`config.mk`:
```
export PLATFORM = asap7
export DESIGN_NAME = mem_access_unit
export DESIGN_NICKNAME = d
export VERILOG_FILES = /design/src/rtl/mem_access_unit.sv
export SDC_FILE = /design/constraint.sdc
export NUM_CORES = 1
export LEC_CHECK = 0
export ABC_AREA = 1
export BUFFER_PORTS_ARGS = -buffer_cell BUFx2_ASAP7_75t_R
export CAP_MARGIN = 20
export CORE_ASPECT_RATIO = 0.5
export CORE_MARGIN = 2.5
export CORE_UTILIZATION = 39
export CORNER = BC
export DETAILED_ROUTE_END_ITERATION = 16
export GPL_ROUTABILITY_DRIVEN = 1
export PLACE_DENSITY_LB_ADDON = 0.12
export SLEW_MARGIN = 40
export SYNTH_ARGS = -nofsm -noshare
export SYNTH_HDL_FRONTEND = slang
export SYNTH_SLANG_ARGS = --single-unit
```
`constraint.sdc`:
```
# times in ps, capacitances in fF
create_clock -name clk -period 233 [get_ports clk]
set_clock_uncertainty 5 [all_clocks]
set_input_delay 0 -clock clk [delete_from_list [all_inputs] [get_ports clk]]
set_output_delay 0 -clock clk [all_outputs]
set_load 0.5 [all_outputs]
```
`src/rtl/mem_access_unit.sv`:
```
// ---------------------------------------------------------------------------
// mem_access_unit
//   Memory-side responder for the control unit's load/store commands.
//   It accepts one word, half or byte request and turns it into word-aligned
//   accesses to a synchronous fixed-latency memory.
//   - Loads: the selected lane is extracted and sign-extended into rdata.
//   - Sub-word stores: done as a read-modify-write.
//   - Misaligned requests: rejected without touching memory.
//   A one-cycle ready pulse marks completion of every request.
//
// Ports
//   clk, reset_n     clock, synchronous active-low reset
//   req              request, sampled only in IDLE
//   we               1 = store, 0 = load
//   size             00 word, 01 half, 10 byte, 11 illegal
//   addr             byte address
//   wdata            store data (half: [15:0], byte: [7:0])
//   rdata            sign-extended load result, held until the next load
//   ready            one-cycle completion pulse
//   busy             high from acceptance through the DONE/ERR cycle
//   misalign         high together with ready when a request is rejected
//   mem_addr         registered word address to memory
//   mem_we           registered write strobe, one cycle per store
//   mem_wdata        registered write data
//   mem_rdata        memory read data, valid MEM_LAT cycles after mem_addr
//
// state | meaning
// ------+---------------------------------------------------------------
// IDLE  | waiting for req; latches the request
// RD    | memory read in flight; counter runs MEM_LAT down to 0
// MERGE | insert store lane(s) into the read word
// WR    | mem_we high for exactly one cycle
// DONE  | ready pulse; load result already in rdata
// ERR   | ready + misalign pulse; no memory access
// ---------------------------------------------------------------------------
module mem_access_unit #(
    parameter int ADDR_W  = 32,
    parameter int MEM_LAT = 2
) (
    input  logic              clk,
    input  logic              reset_n,
    input  logic              req,
    input  logic              we,
    input  logic [1:0]        size,
    input  logic [ADDR_W-1:0] addr,
    input  logic [31:0]       wdata,
    output logic [31:0]       rdata,
    output logic              ready,
    output logic              busy,
    output logic              misalign,
    output logic [ADDR_W-1:0] mem_addr,
    output logic              mem_we,
    output logic [31:0]       mem_wdata,
    input  logic [31:0]       mem_rdata
);

    localparam logic [2:0] S_IDLE  = 3'd0;
    localparam logic [2:0] S_RD    = 3'd1;
    localparam logic [2:0] S_MERGE = 3'd2;
    localparam logic [2:0] S_WR    = 3'd3;
    localparam logic [2:0] S_DONE  = 3'd4;
    localparam logic [2:0] S_ERR   = 3'd5;

    localparam int CNT_W = $clog2(MEM_LAT + 1);

    logic [2:0]       state;
    logic [CNT_W-1:0] cnt;
    logic             we_q;
    logic [1:0]       size_q;
    logic [1:0]       lane_q;
    logic [31:0]      wdata_q;
    logic [31:0]      buf_q;

    logic             mis_in;
    logic [7:0]       rd_byte;
    logic [15:0]      rd_half;
    logic [31:0]      ld_val;
    logic [31:0]      merged;

    // Alignment check on the live request inputs, used only in IDLE.
    always_comb begin
        mis_in = 1'b0;
        case (size)
            2'b00:   mis_in = (addr[1:0] != 2'b00);
            2'b01:   mis_in = addr[0];
            2'b10:   mis_in = 1'b0;
            default: mis_in = 1'b1;
        endcase
    end

    // Lane extraction straight from mem_rdata so rdata lands on the edge
    // that enters DONE.
    always_comb begin
        rd_byte = mem_rdata[7:0];
        case (lane_q)
            2'd0: rd_byte = mem_rdata[7:0];
            2'd1: rd_byte = mem_rdata[15:8];
            2'd2: rd_byte = mem_rdata[23:16];
            2'd3: rd_byte = mem_rdata[31:24];
            default: rd_byte = mem_rdata[7:0];
        endcase
        rd_half = lane_q[1] ? mem_rdata[31:16] : mem_rdata[15:0];
        case (size_q)
            2'b01:   ld_val = {{16{rd_half[15]}}, rd_half};
            2'b10:   ld_val = {{24{rd_byte[7]}}, rd_byte};
            default: ld_val = mem_rdata;
        endcase
    end

    // Read-modify-write merge: only the addressed lane(s) take wdata.
    always_comb begin
        merged = buf_q;
        if (size_q == 2'b01) begin
            if (lane_q[1])
                merged[31:16] = wdata_q[15:0];
            else
                merged[15:0] = wdata_q[15:0];
        end else begin
            case (lane_q)
                2'd0: merged[7:0]   = wdata_q[7:0];
                2'd1: merged[15:8]  = wdata_q[7:0];
                2'd2: merged[23:16] = wdata_q[7:0];
                2'd3: merged[31:24] = wdata_q[7:0];
                default: merged = buf_q;
            endcase
        end
    end

    always_ff @(posedge clk) begin
        if (!reset_n) begin
            state     <= S_IDLE;
            cnt       <= '0;
            we_q      <= 1'b0;
            size_q    <= 2'b00;
            lane_q    <= 2'b00;
            wdata_q   <= '0;
            buf_q     <= '0;
            rdata     <= '0;
            ready     <= 1'b0;
            busy      <= 1'b0;
            misalign  <= 1'b0;
            mem_addr  <= '0;
            mem_we    <= 1'b0;
            mem_wdata <= '0;
        end else begin
            ready    <= 1'b0;
            misalign <= 1'b0;
            mem_we   <= 1'b0;
            case (state)
                S_IDLE: begin
                    if (req) begin
                        we_q    <= we;
                        size_q  <= size;
                        lane_q  <= addr[1:0];
                        wdata_q <= wdata;
                        busy    <= 1'b1;
                        if (mis_in) begin
                            state    <= S_ERR;
                            ready    <= 1'b1;
                            misalign <= 1'b1;
                        end else begin
                            mem_addr <= {addr[ADDR_W-1:2], 2'b00};
                            if (we && size == 2'b00) begin
                                // Full-word store needs no read.
                                state     <= S_WR;
                                mem_we    <= 1'b1;
                                mem_wdata <= wdata;
                            end else begin
                                state <= S_RD;
                                cnt   <= CNT_W'(MEM_LAT);
                            end
                        end
                    end
                end
                S_RD: begin
                    if (cnt == '0) begin
                        buf_q <= mem_rdata;
                        if (we_q) begin
                            state <= S_MERGE;
                        end else begin
                            state <= S_DONE;
                            ready <= 1'b1;
                            rdata <= ld_val;
                        end
                    end else begin
                        cnt <= cnt - 1'b1;
                    end
                end
                S_MERGE: begin
                    state     <= S_WR;
                    mem_we    <= 1'b1;
                    mem_wdata <= merged;
                end
                S_WR: begin
                    state <= S_DONE;
                    ready <= 1'b1;
                end
                S_DONE, S_ERR: begin
                    state <= S_IDLE;
                    busy  <= 1'b0;
                end
                default: state <= S_IDLE;
            endcase
        end
    end

endmodule

```
==> run metrics, run 1 <==
status finished, violations left; failing checks negative hold slack, negative setup slack; max_slew headroom 0.4120; asr flop ratio synth 0; die height between 15 and 20 um; WP data required roughly 280 ps; Total GRT Usage 0.08363; top cells by area, synth DFFHQNx1 (32%), NAND2x1 (12%), NOR2x1 (10%); warning count from the yosys run 1; root buf cell BUFx8; diode count 0; GR Util M4 0.03186; # IOs about 200; FF-to-FF End buf_q[17]$_SDFFE_PN0P_; Die Footprint between 500 and 600 um2; Port Buffers between 150 and 200; most common cell in the netlist NAND2x1; Mapped Cells 1,230; Synth top area share 0.3169; M2 WL 1742 um; M3 Wirelength 2030 um; Lkg Pwr approximately 130 nW; DR WL M4 between 400 and 500 um; worst hold start mem_rdata[19]; M2 Usage GRT 0.1882; min-delay worst type in -> reg; Max-cap violations 0; setup slack, reg-to-reg -7 ps; drt first pass iters 4; nets roughly 2,000; Max Clk Rate approximately 4200 MHz; Post-Place Cell Area 160.4 um2; critical-path cell list NAND3x1 > NOR2x2 > BUFx6f > NAND2x1 > OA211x2; synthesized cell area between 100 and 150 um2; r2r startpoint state[1]$_SDFFE_PN0P_; first-pass GRT wire length roughly 6300 um; fin area 203.7 um2; Vias roughly 13,000; critical path class reg -> reg; Post-DP HPWL ~3100 um; #FFs+latches synth ~160; R2R cell count 5; CP Capture Type flop; WL per Instance between 2 and 2.5 um; fin. max-slew vios 0; Worst Setup Start Kind flop; Total Wirelength 4428 um; Worst EP arrival between 200 and 300 ps; grt ovf 0; Synth-to-Final Area Change 41.93%; worst-margin pin slew approximately 190 ps; Core Region roughly 360 um2; H-tree depth 4; register area share after synthesis 0.3169; CTS tree done; largest net degree at the start of global routing 70; cts bufs inserted 17; unrepaired setup endpoints after global routing no; library cells used by synthesis 29; Final Hold Vio Count 2; global route hottest layer M2; share of layout cells above drive strength 1 0.4554; ANT nets after route 0; Most used DFF post-synth DFFHQNx1; Power Density 21,850 nW/um2; final setup TNS -54.21 ps; Final setup viols 13; critical path peak fanout a little under 70; fin crit share 1.031; DRC 0; area leader, netlist DFFHQNx1; # rows 49; Mapped Avg Cell Area 0.1167 um2; register clock-pin slew on the reported worst setup and hold paths ~12 ps; slowest stage delay, CP a little under 60 ps; Die X about 32 um; clock sinks 156; gpl congestion about 0.58; PnR Total Power 4.452 mW; M3 GRT Util 0.1559; WHS -0.8646 ps; Worst Hold Depth 6; hold endpoint buf_q[19]$_SDFFE_PN0P_; Max VDD drop between 9 and 10 mV; minimum clock period 240.3 ps; Longest Clk Path Bufs 2; Setup WS post-layout -7.279 ps; CP max-delay cell DFFHQNx2; clock insertion delay at the later pin of the skew report ~63 ps; vias in the first global route approximately 12,000; Initial Utilization 0.4010; DR vias/cell 6.501; initial drt markers 257; top cells by count, synth NAND2x1 (197), INVx1 (188), NOR2x1 (166), DFFHQNx1 (156), AOI21x1 (112)
[cell usage in the layout (no fill, tap or decap)]
cell type	netlist	routed
AND2x2	15	15
AND3x1	14	14
AND4x2	0	1
AO21x1	47	47
AOI211x1	38	38
AOI21x1	112	112
BUFx16f	0	16
BUFx2	68	664
BUFx24	0	4
BUFx3	7	33
BUFx6f	5	14
BUFx8	0	1
CKINVDCx5p33	0	1
CKINVDCx6p67	0	2
CKINVDCx8	0	2
DFFHQNx1	156	154
DFFHQNx2	0	2
INVx1	188	187
INVx2	3	4
INVx3	1	1
INVx4	1	1
INVx5	0	2
INVx6	0	3
INVx8	0	2
NAND2x1	197	195
NAND2x2	3	5
NAND3x1	13	13
NOR2x1	166	166
NOR2x2	6	6
NOR3x1	1	1
OA211x2	38	38
OA21x2	35	35
OA22x2	7	7
OAI21x1	101	101
OR2x2	3	3
OR3x1	1	1
TIELOx1	1	2
[routing by layer]
layer | part of all wire | vias to the layer above
M1 | - | 5215
M7 | 0 | -
M6 | 0 | 0
M5 | 0.056 | 0
M2 | 0.39 | 7013
M4 | 0.091 | 193
M3 | 0.46 | 685
[final cells by class]
type                    count  area (um2)
multi-input cells         798       83.06
inverters                 193       8.573
repair buffers            712       53.77
flip-flops and latches    156       45.52
tie cells                   2     0.08748
clock inverters            12       2.508
clock buffers              20       6.619
fillers                  1912       154.2
well taps                 123       3.587
[worst max-delay path, delay by kind of cell, from the launching register on]
kind	cells	cell delay, ps
simple gates	3	66
flops	1	58
compound gates	1	23
buf+inv	1	19
[worst max path at each step]
stage / from / endpoint / slack, ps / cells after the start
finish: state[1]$_SDFFE_PN0P_ / buf_q[17]$_SDFFE_PN0P_ / -7 / 5
global route: state[1]$_SDFFE_PN0P_ / rdata[9]$_SDFFE_PN0P_ / 4 / 6
CTS: state[1]$_SDFFE_PN0P_ / mem_addr[7]$_SDFFE_PN0P_ / 8 / 7
detailed placement: state[1]$_SDFFE_PN0P_ / rdata[9]$_SDFFE_PN0P_ / -3 / 6
global placement: state[1]$_SDFFE_PN0P_ / rdata[14]$_SDFFE_PN0P_ / 4 / 6
floorplan: state[0]$_SDFFE_PN0P_ / mem_wdata[25]$_SDFFE_PN0P_ / 25 / 7
[kinds of logic after synthesis]
kind of cell / count (synthesis) / synth area share
buffers and inverters: 275 / 0.1050
and+or+nand+nor: 420 / 0.2668
DFF: 156 / 0.3169
AOI/OAI and AO/OA: 378 / 0.3109
other: 1 / 0.0003047
[per-stage QoR]
stage | cells | utilization | setup slack [ps] | hold slack, ps
2_1_floorplan | 1231 | - | 25.49 | -0.8705
3_3_place_gp | 1516 | 0.4482 | 3.518 | 11.84
3_5_place_dp | 1516 | 0.4482 | -2.706 | 12.08
4_1_cts | 1863 | 0.5379 | 7.736 | -37.08
5_1_grt | 2016 | 0.5692 | 3.758 | 0.02817
6_report | 2016 | 0.5692 | -7.279 | -0.8646
[state kept, by name, indices dropped and copies added, names as in the netlist, 3 cells and up]
signal     count
state          3
buf_q         32
mem_addr      30
rdata         32
wdata_q       16
mem_wdata     32
[what timing repair did]
action / 4_1_cts / 5_1_grt
endpoints found under the hold margin: 155 / 79
gates resized for setup: 0 / 2
pin swaps: 1 / 1
cloned: 0 / 0
setup buffers: 1 / 1
setup endpoints to repair: 8 / 12
hold buffers: 314 / 152
[where the power goes]
group          internal [mW]  switching, mW
clock                  0.879          0.568
sequential              1.28         0.0960
combinational          0.715          0.918
total                   2.87           1.58
Note: power is estimated with default switching activity, not from simulation.
==> inputs of run 2 (changes only) <==
- CAP_MARGIN: 20 -> unset
- PLACE_DENSITY_LB_ADDON: 0.12 -> unset
- RECOVER_POWER: unset -> 100
==> run metrics, run 2 (synthesized netlist as in run 1, its figures left out) <==
commonest non-fill, non-tap cell in the layout BUFx2; H-tree depth 4 (unchanged); Max VDD drop 9.260 mV (-7.3%); CP Capture Type flop; share of layout cells above drive strength 1 0.4563 (+0.0009539); vias in the first global route 11,790 (+0.99%); grt ovf 0 (unchanged); Max Clk Rate 4026 MHz (-3.3%); gpl congestion 0.5717 (-0.85%); Sw Ratio 0.3718 (+0.01629); Largest regs buf_q: 32 flops, mem_wdata: 32 flops, rdata: 32 flops; Power Density 21,170 nW/um2 (-3.1%); Vias 13,220 (+0.83%); WL per Instance 2.174 um (-1.0%); Longest Clk Path Bufs 2 (unchanged); clock insertion delay at the later pin of the skew report 62 ps (about the same); fin crit share 1.066 (+0.03471); Cell Int Power 2.719 mW (-5.2%); slowest stage delay, CP 53 ps (-5 ps); DR WL M4 425 um (+4.9%); M3 Wirelength 2088 um (+2.9%); Final Hold Vio Count 2 (unchanged); critical path class reg -> reg; root buf cell BUFx8; Total Wirelength 4397 um (-0.70%); commonest cells after routing, fill and taps aside BUFx2 (671), NAND2x1 (195), INVx1 (188); R2R cell count 5 (unchanged); final setup TNS -196.5 ps (-142.3 ps); failing checks negative hold slack, negative setup slack; Total GRT Usage 0.08264 (-0.0009979); M2 WL 1648 um (-5.4%); min-delay worst type in -> reg; Worst EP arrival 293 ps (+8 ps); CP max-delay cell DFFHQNx1; worst-margin pin slew 172.9 ps (-15.25 ps); DR vias/cell 6.532 (+0.48%); minimum clock period 248.4 ps (+8.087 ps); die height 18.57 um (unchanged); Synth-to-Final Area Change 42.46%; Post-Place Cell Area 159.8 um2 (-0.40%); Port Buffers 199 (unchanged); fin area 204.5 um2 (+0.37%); WP data required 278 ps (about the same); Post-DP HPWL 3047 um (-1.0%); Comb pwr share 0.378 (+0.011); Post-Place Setup Slack 10.30 ps (+13.01 ps); fin util 0.5713 (+0.002118); Worst Hold Depth 7 (+1); Max-cap violations 0 (unchanged); clock network power share 0.304 (-0.021); largest net degree at the start of global routing 70 (unchanged); Lkg Pwr 125.9 nW (+0.22%); Final setup viols 21 (+8); DRC 0 (unchanged); P_sw 1.609 mW (+1.7%); Worst Setup Start Kind flop; nets 1,989 (+0.35%); Core Region 357.9 um2 (unchanged); WHS -1.113 ps (-0.2480 ps); first-pass GRT wire length 6274 um (-1.0%); # IOs 202 (unchanged); cts bufs inserted 17 (unchanged); CTS tree done; Die Footprint 596.5 um2 (unchanged); clock sinks 156 (unchanged); max_slew headroom 0.4597 (+0.04767); fin. max-slew vios 0 (unchanged); status finished, violations left; fill count 1,840 (-3.8%); sequential power share 0.318 (+0.010); diode count 0 (unchanged); register clock-pin slew on the reported worst setup and hold paths 13 ps (about the same); ANT nets after route 0 (unchanged); # rows 49 (unchanged); critical path peak fanout 69 (unchanged); Initial Utilization 0.4010 (unchanged); initial drt markers 203 (-21%); Setup WS post-layout -15.37 ps (-8.087 ps); unrepaired setup endpoints after global routing yes; Die X 32.13 um (unchanged); critical-path cell list NAND3x1 > NOR2x2 > BUFx6f > NAND2x1 > OA211x2; drt first pass iters 4 (unchanged)
-- run 2: cell types whose count changed in the layout (fill, tap and decap cells not counted), moves of 3 or more --
| cell | change |
|---|---|
| CKINVDCx6p67 | +3 |
| BUFx2 | +7 |
| BUFx24 | -4 |
| BUFx3 | -3 |
-- run 2: path summary, 6_finish.rpt --
check	startpoint	end	slack (ps)
min	wdata[12]	mem_wdata[12]$_SDFFE_PN0P_	-1
max reg2reg	state[2]$_SDFFE_PN0P_	buf_q[26]$_SDFFE_PN0P_	-15
min reg2reg	mem_wdata[7]$_SDFFE_PN0P_	mem_wdata[7]$_SDFFE_PN0P_	42
max	state[2]$_SDFFE_PN0P_	buf_q[26]$_SDFFE_PN0P_	-15
-- run 2: repair_timing --
item / CTS / global route
hold endpoints to repair: 156 / 111
endpoints found under the setup margin: 0 / 45
setup buffers: 0 / 7
gates resized for setup: 0 / 2
hold buffers: 311 / 160
-- run 2: per-stage QoR --
step	cells	total power, mW
after floorplan	1231	2.468
after global placement	1512	2.742
after detailed placement	1512	2.754
after CTS	1855	4.223
after global routing	2023	4.448
final	2023	4.328
-- run 2: layer usage --
layer  up-vias  GRT usage
M6           0          0
M5           2    0.03099
M7           -          0
M1        5229          -
M2        6979     0.1809
M3         821     0.1601
M4         184    0.03078
-- run 2: power groups by stage --
stage               Combinational (mW)  Sequential [mW]  Clock, mW
finish                            1.64             1.37       1.32
global route                      1.70             1.38       1.36
global placement                  1.34             1.40          0
detailed placement                1.35             1.40          0
CTS                               1.53             1.37       1.32
floorplan                         1.08             1.39          0
-- run 2: final cells by class --
| class | count | area (um2) | share of cell area |
|---|---|---|---|
| tie cells | 2 | 0.08748 | 0.0004278 |
| repair buffers | 719 | 54.18 | 0.2650 |
| clock buffers | 17 | 5.307 | 0.02595 |
| flip-flops and latches | 156 | 45.50 | 0.2225 |
| multi-input cells | 798 | 83.11 | 0.4064 |
| inverters | 193 | 8.544 | 0.04178 |
| well taps | 123 | 3.587 | 0.01754 |
| clock inverters | 15 | 4.170 | 0.02039 |
-- run 2: worst max-delay path, delay by kind of cell, from the launching register on --
kind                   cells  cell delay (ps)
buffers and inverters      1               23
AOI/OAI and AO/OA          1               23
and+or+nand+nor            3               82
DFF                        1               53
==> inputs of run 3 (changes only) <==
- BUFFER_PORTS_ARGS: -buffer_cell BUFx2_ASAP7_75t_R -> unset
- DONT_BUFFER_PORTS: unset -> 1
- GPL_ROUTABILITY_DRIVEN: 1 -> 0
- GPL_TIMING_DRIVEN: unset -> 0
==> run metrics, run 3 (synthesized netlist as in run 1, its figures left out) <==
share of layout cells above drive strength 1 0.4436 (-0.01271); Worst Setup Start Kind flop; Synth-to-Final Area Change 39.49%; root buf cell BUFx8; nets 1,951 (-1.9%); WP data required 282 ps (+5 ps); Post-DP HPWL 3341 um (+9.6%); dpl cells 1,354 (-10%); Lkg Pwr 120.8 nW (-4.0%); clock sinks 156 (unchanged); largest net degree at the start of global routing 17 (-76%); Initial Utilization 0.4010 (unchanged); M3 Wirelength 2297 um (+10%); worst-margin pin slew 76.47 ps (-96.43 ps); unrepaired setup endpoints after global routing yes; register clock-pin slew on the reported worst setup and hold paths 13 ps (about the same); min-delay worst type in -> reg; Core Region 357.9 um2 (unchanged); cts bufs inserted 17 (unchanged); DR vias/cell 6.840 (+4.7%); Vias 13,580 (+2.7%); critical path class reg -> reg; Final setup viols 0 (-100%); CP Capture Type flop; CTS tree done; clock insertion delay at the later pin of the skew report 63 ps (about the same); Port Buffers 0 (-100%); Longest Clk Path Bufs 2 (unchanged); M2 WL 1727 um (+4.8%); initial drt markers 247 (+22%); WL per Instance 2.445 um (+13%); Total GRT Usage 0.08461 (+0.001977); Largest regs buf_q: 32 flops, mem_wdata: 32 flops, rdata: 32 flops; die height 18.57 um (unchanged); critical path peak fanout 10 (-86%); Post-Layout Cell Count 1,985 (-1.9%); commonest non-fill, non-tap cell in the layout BUFx2; Die X 32.13 um (unchanged); status completed; Power Density 22,210 nW/um2 (+4.9%); Setup WS post-layout 2.124 ps (+17.49 ps); drt first pass iters 4 (unchanged); first-pass GRT wire length 6322 um (+0.77%); fin. max-slew vios 0 (unchanged); final setup TNS 0 ps (+196.5 ps); H-tree depth 4 (unchanged); fin crit share 0.9909 (-0.07506); ANT nets after route 0 (unchanged); vias in the first global route 10,980 (-6.8%); Total Wirelength 4854 um (+10%); Max VDD drop 8.789 mV (-5.1%); # rows 49 (unchanged); Worst EP arrival 280 ps (-13 ps); Max-cap violations 0 (unchanged); Die Footprint 596.5 um2 (unchanged); Final Hold Vio Count 0 (-2); diode count 0 (unchanged); DR WL M4 521 um (+23%); # IOs 202 (unchanged); WHS 2.677 ps (+3.790 ps); minimum clock period 230.9 ps (-17.49 ps); Max Clk Rate 4331 MHz (+7.6%); commonest cells after routing, fill and taps aside BUFx2 (661), NAND2x1 (197), INVx1 (188); DRC 0 (unchanged); max_slew headroom 0.7610 (+0.3014); grt ovf 0 (unchanged); Post-Place Setup Slack -2.350 ps (-12.65 ps)
==> run 3: cell types whose count changed in the layout (fill, tap and decap cells not counted), sizes merged <==
cell	previous run	this run
INV	197	200
BUF	736	703
CKINVDC	11	3
==> run 3: final timing paths <==
check,from,endpoint,slack (ps),cells after the start
worst max-delay path,state[2]$_SDFFE_PN0P_,rdata[30]$_SDFFE_PN0P_,2,7
worst min-delay path,mem_rdata[4],rdata[4]$_SDFFE_PN0P_,3,7
worst max register to register,state[2]$_SDFFE_PN0P_,rdata[30]$_SDFFE_PN0P_,2,7
worst min register to register,mem_addr[16]$_SDFFE_PN0P_,mem_addr[16]$_SDFFE_PN0P_,36,1
==> run 3: per-stage QoR <==
stage | instance area [um2] | utilization | power, mW
3_3_place_gp | 147.2 | 0.4112 | 2.626
3_5_place_dp | 147.2 | 0.4112 | 2.636
5_1_grt | 200.2 | 0.5594 | 4.554
2_1_floorplan | 143.6 | - | 2.468
4_1_cts | 176.8 | 0.4940 | 4.296
6_report | 200.2 | 0.5594 | 4.448
==> run 3: layout make-up <==
class | instances | area, um2
Tap cell | 123 | 3.587
Inverter | 193 | 8.558
Tie cell | 2 | 0.08748
Sequential cell | 156 | 45.50
Timing Repair Buffer | 599 | 43.70
Buffer | 82 | 6.576
Fill cell | 1685 | 157.7
Clock buffer | 22 | 7.494
Multi-Input combinational cell | 798 | 82.93
Clock inverter | 10 | 1.793
==> run 3: critical path, stage by stage (launching register included) <==
cell and delay, ps:
DFFHQNx1 54, NAND3x1 38, NOR2x2 22, NAND2x1 24
INVx2 15, BUFx2 32, OAI21x1 18, AOI21x1 9
==> run 3: timing repair <==
| item | in CTS | in global routing |
|---|---|---|
| resized for setup | 0 | 5 |
| hold buffers | 278 | 319 |
| endpoints found under the setup margin | 15 | 53 |
| hold endpoints to repair | 156 | 125 |
| setup buffers | 1 | 1 |
==> run 3: power breakdown <==
part | switching [mW] | leakage [nW] | internal [mW] | total (mW)
Clock | 0.547 | 8.63 | 0.981 | 1.53
Sequential | 0.0963 | 25.5 | 1.28 | 1.37
Combinational | 0.924 | 86.7 | 0.622 | 1.55
Total | 1.57 | 121 | 2.88 | 4.45
==> run 3: routing by layer <==
| layer | vias up | share of wire | track usage |
|---|---|---|---|
| M7 | - | 0 | 0 |
| M6 | 0 | 0 | 0 |
| M5 | 2 | 0.063 | 0.03085 |
| M4 | 252 | 0.11 | 0.03097 |
| M3 | 1042 | 0.47 | 0.1655 |
| M2 | 7129 | 0.36 | 0.1846 |
| M1 | 5153 | - | - |
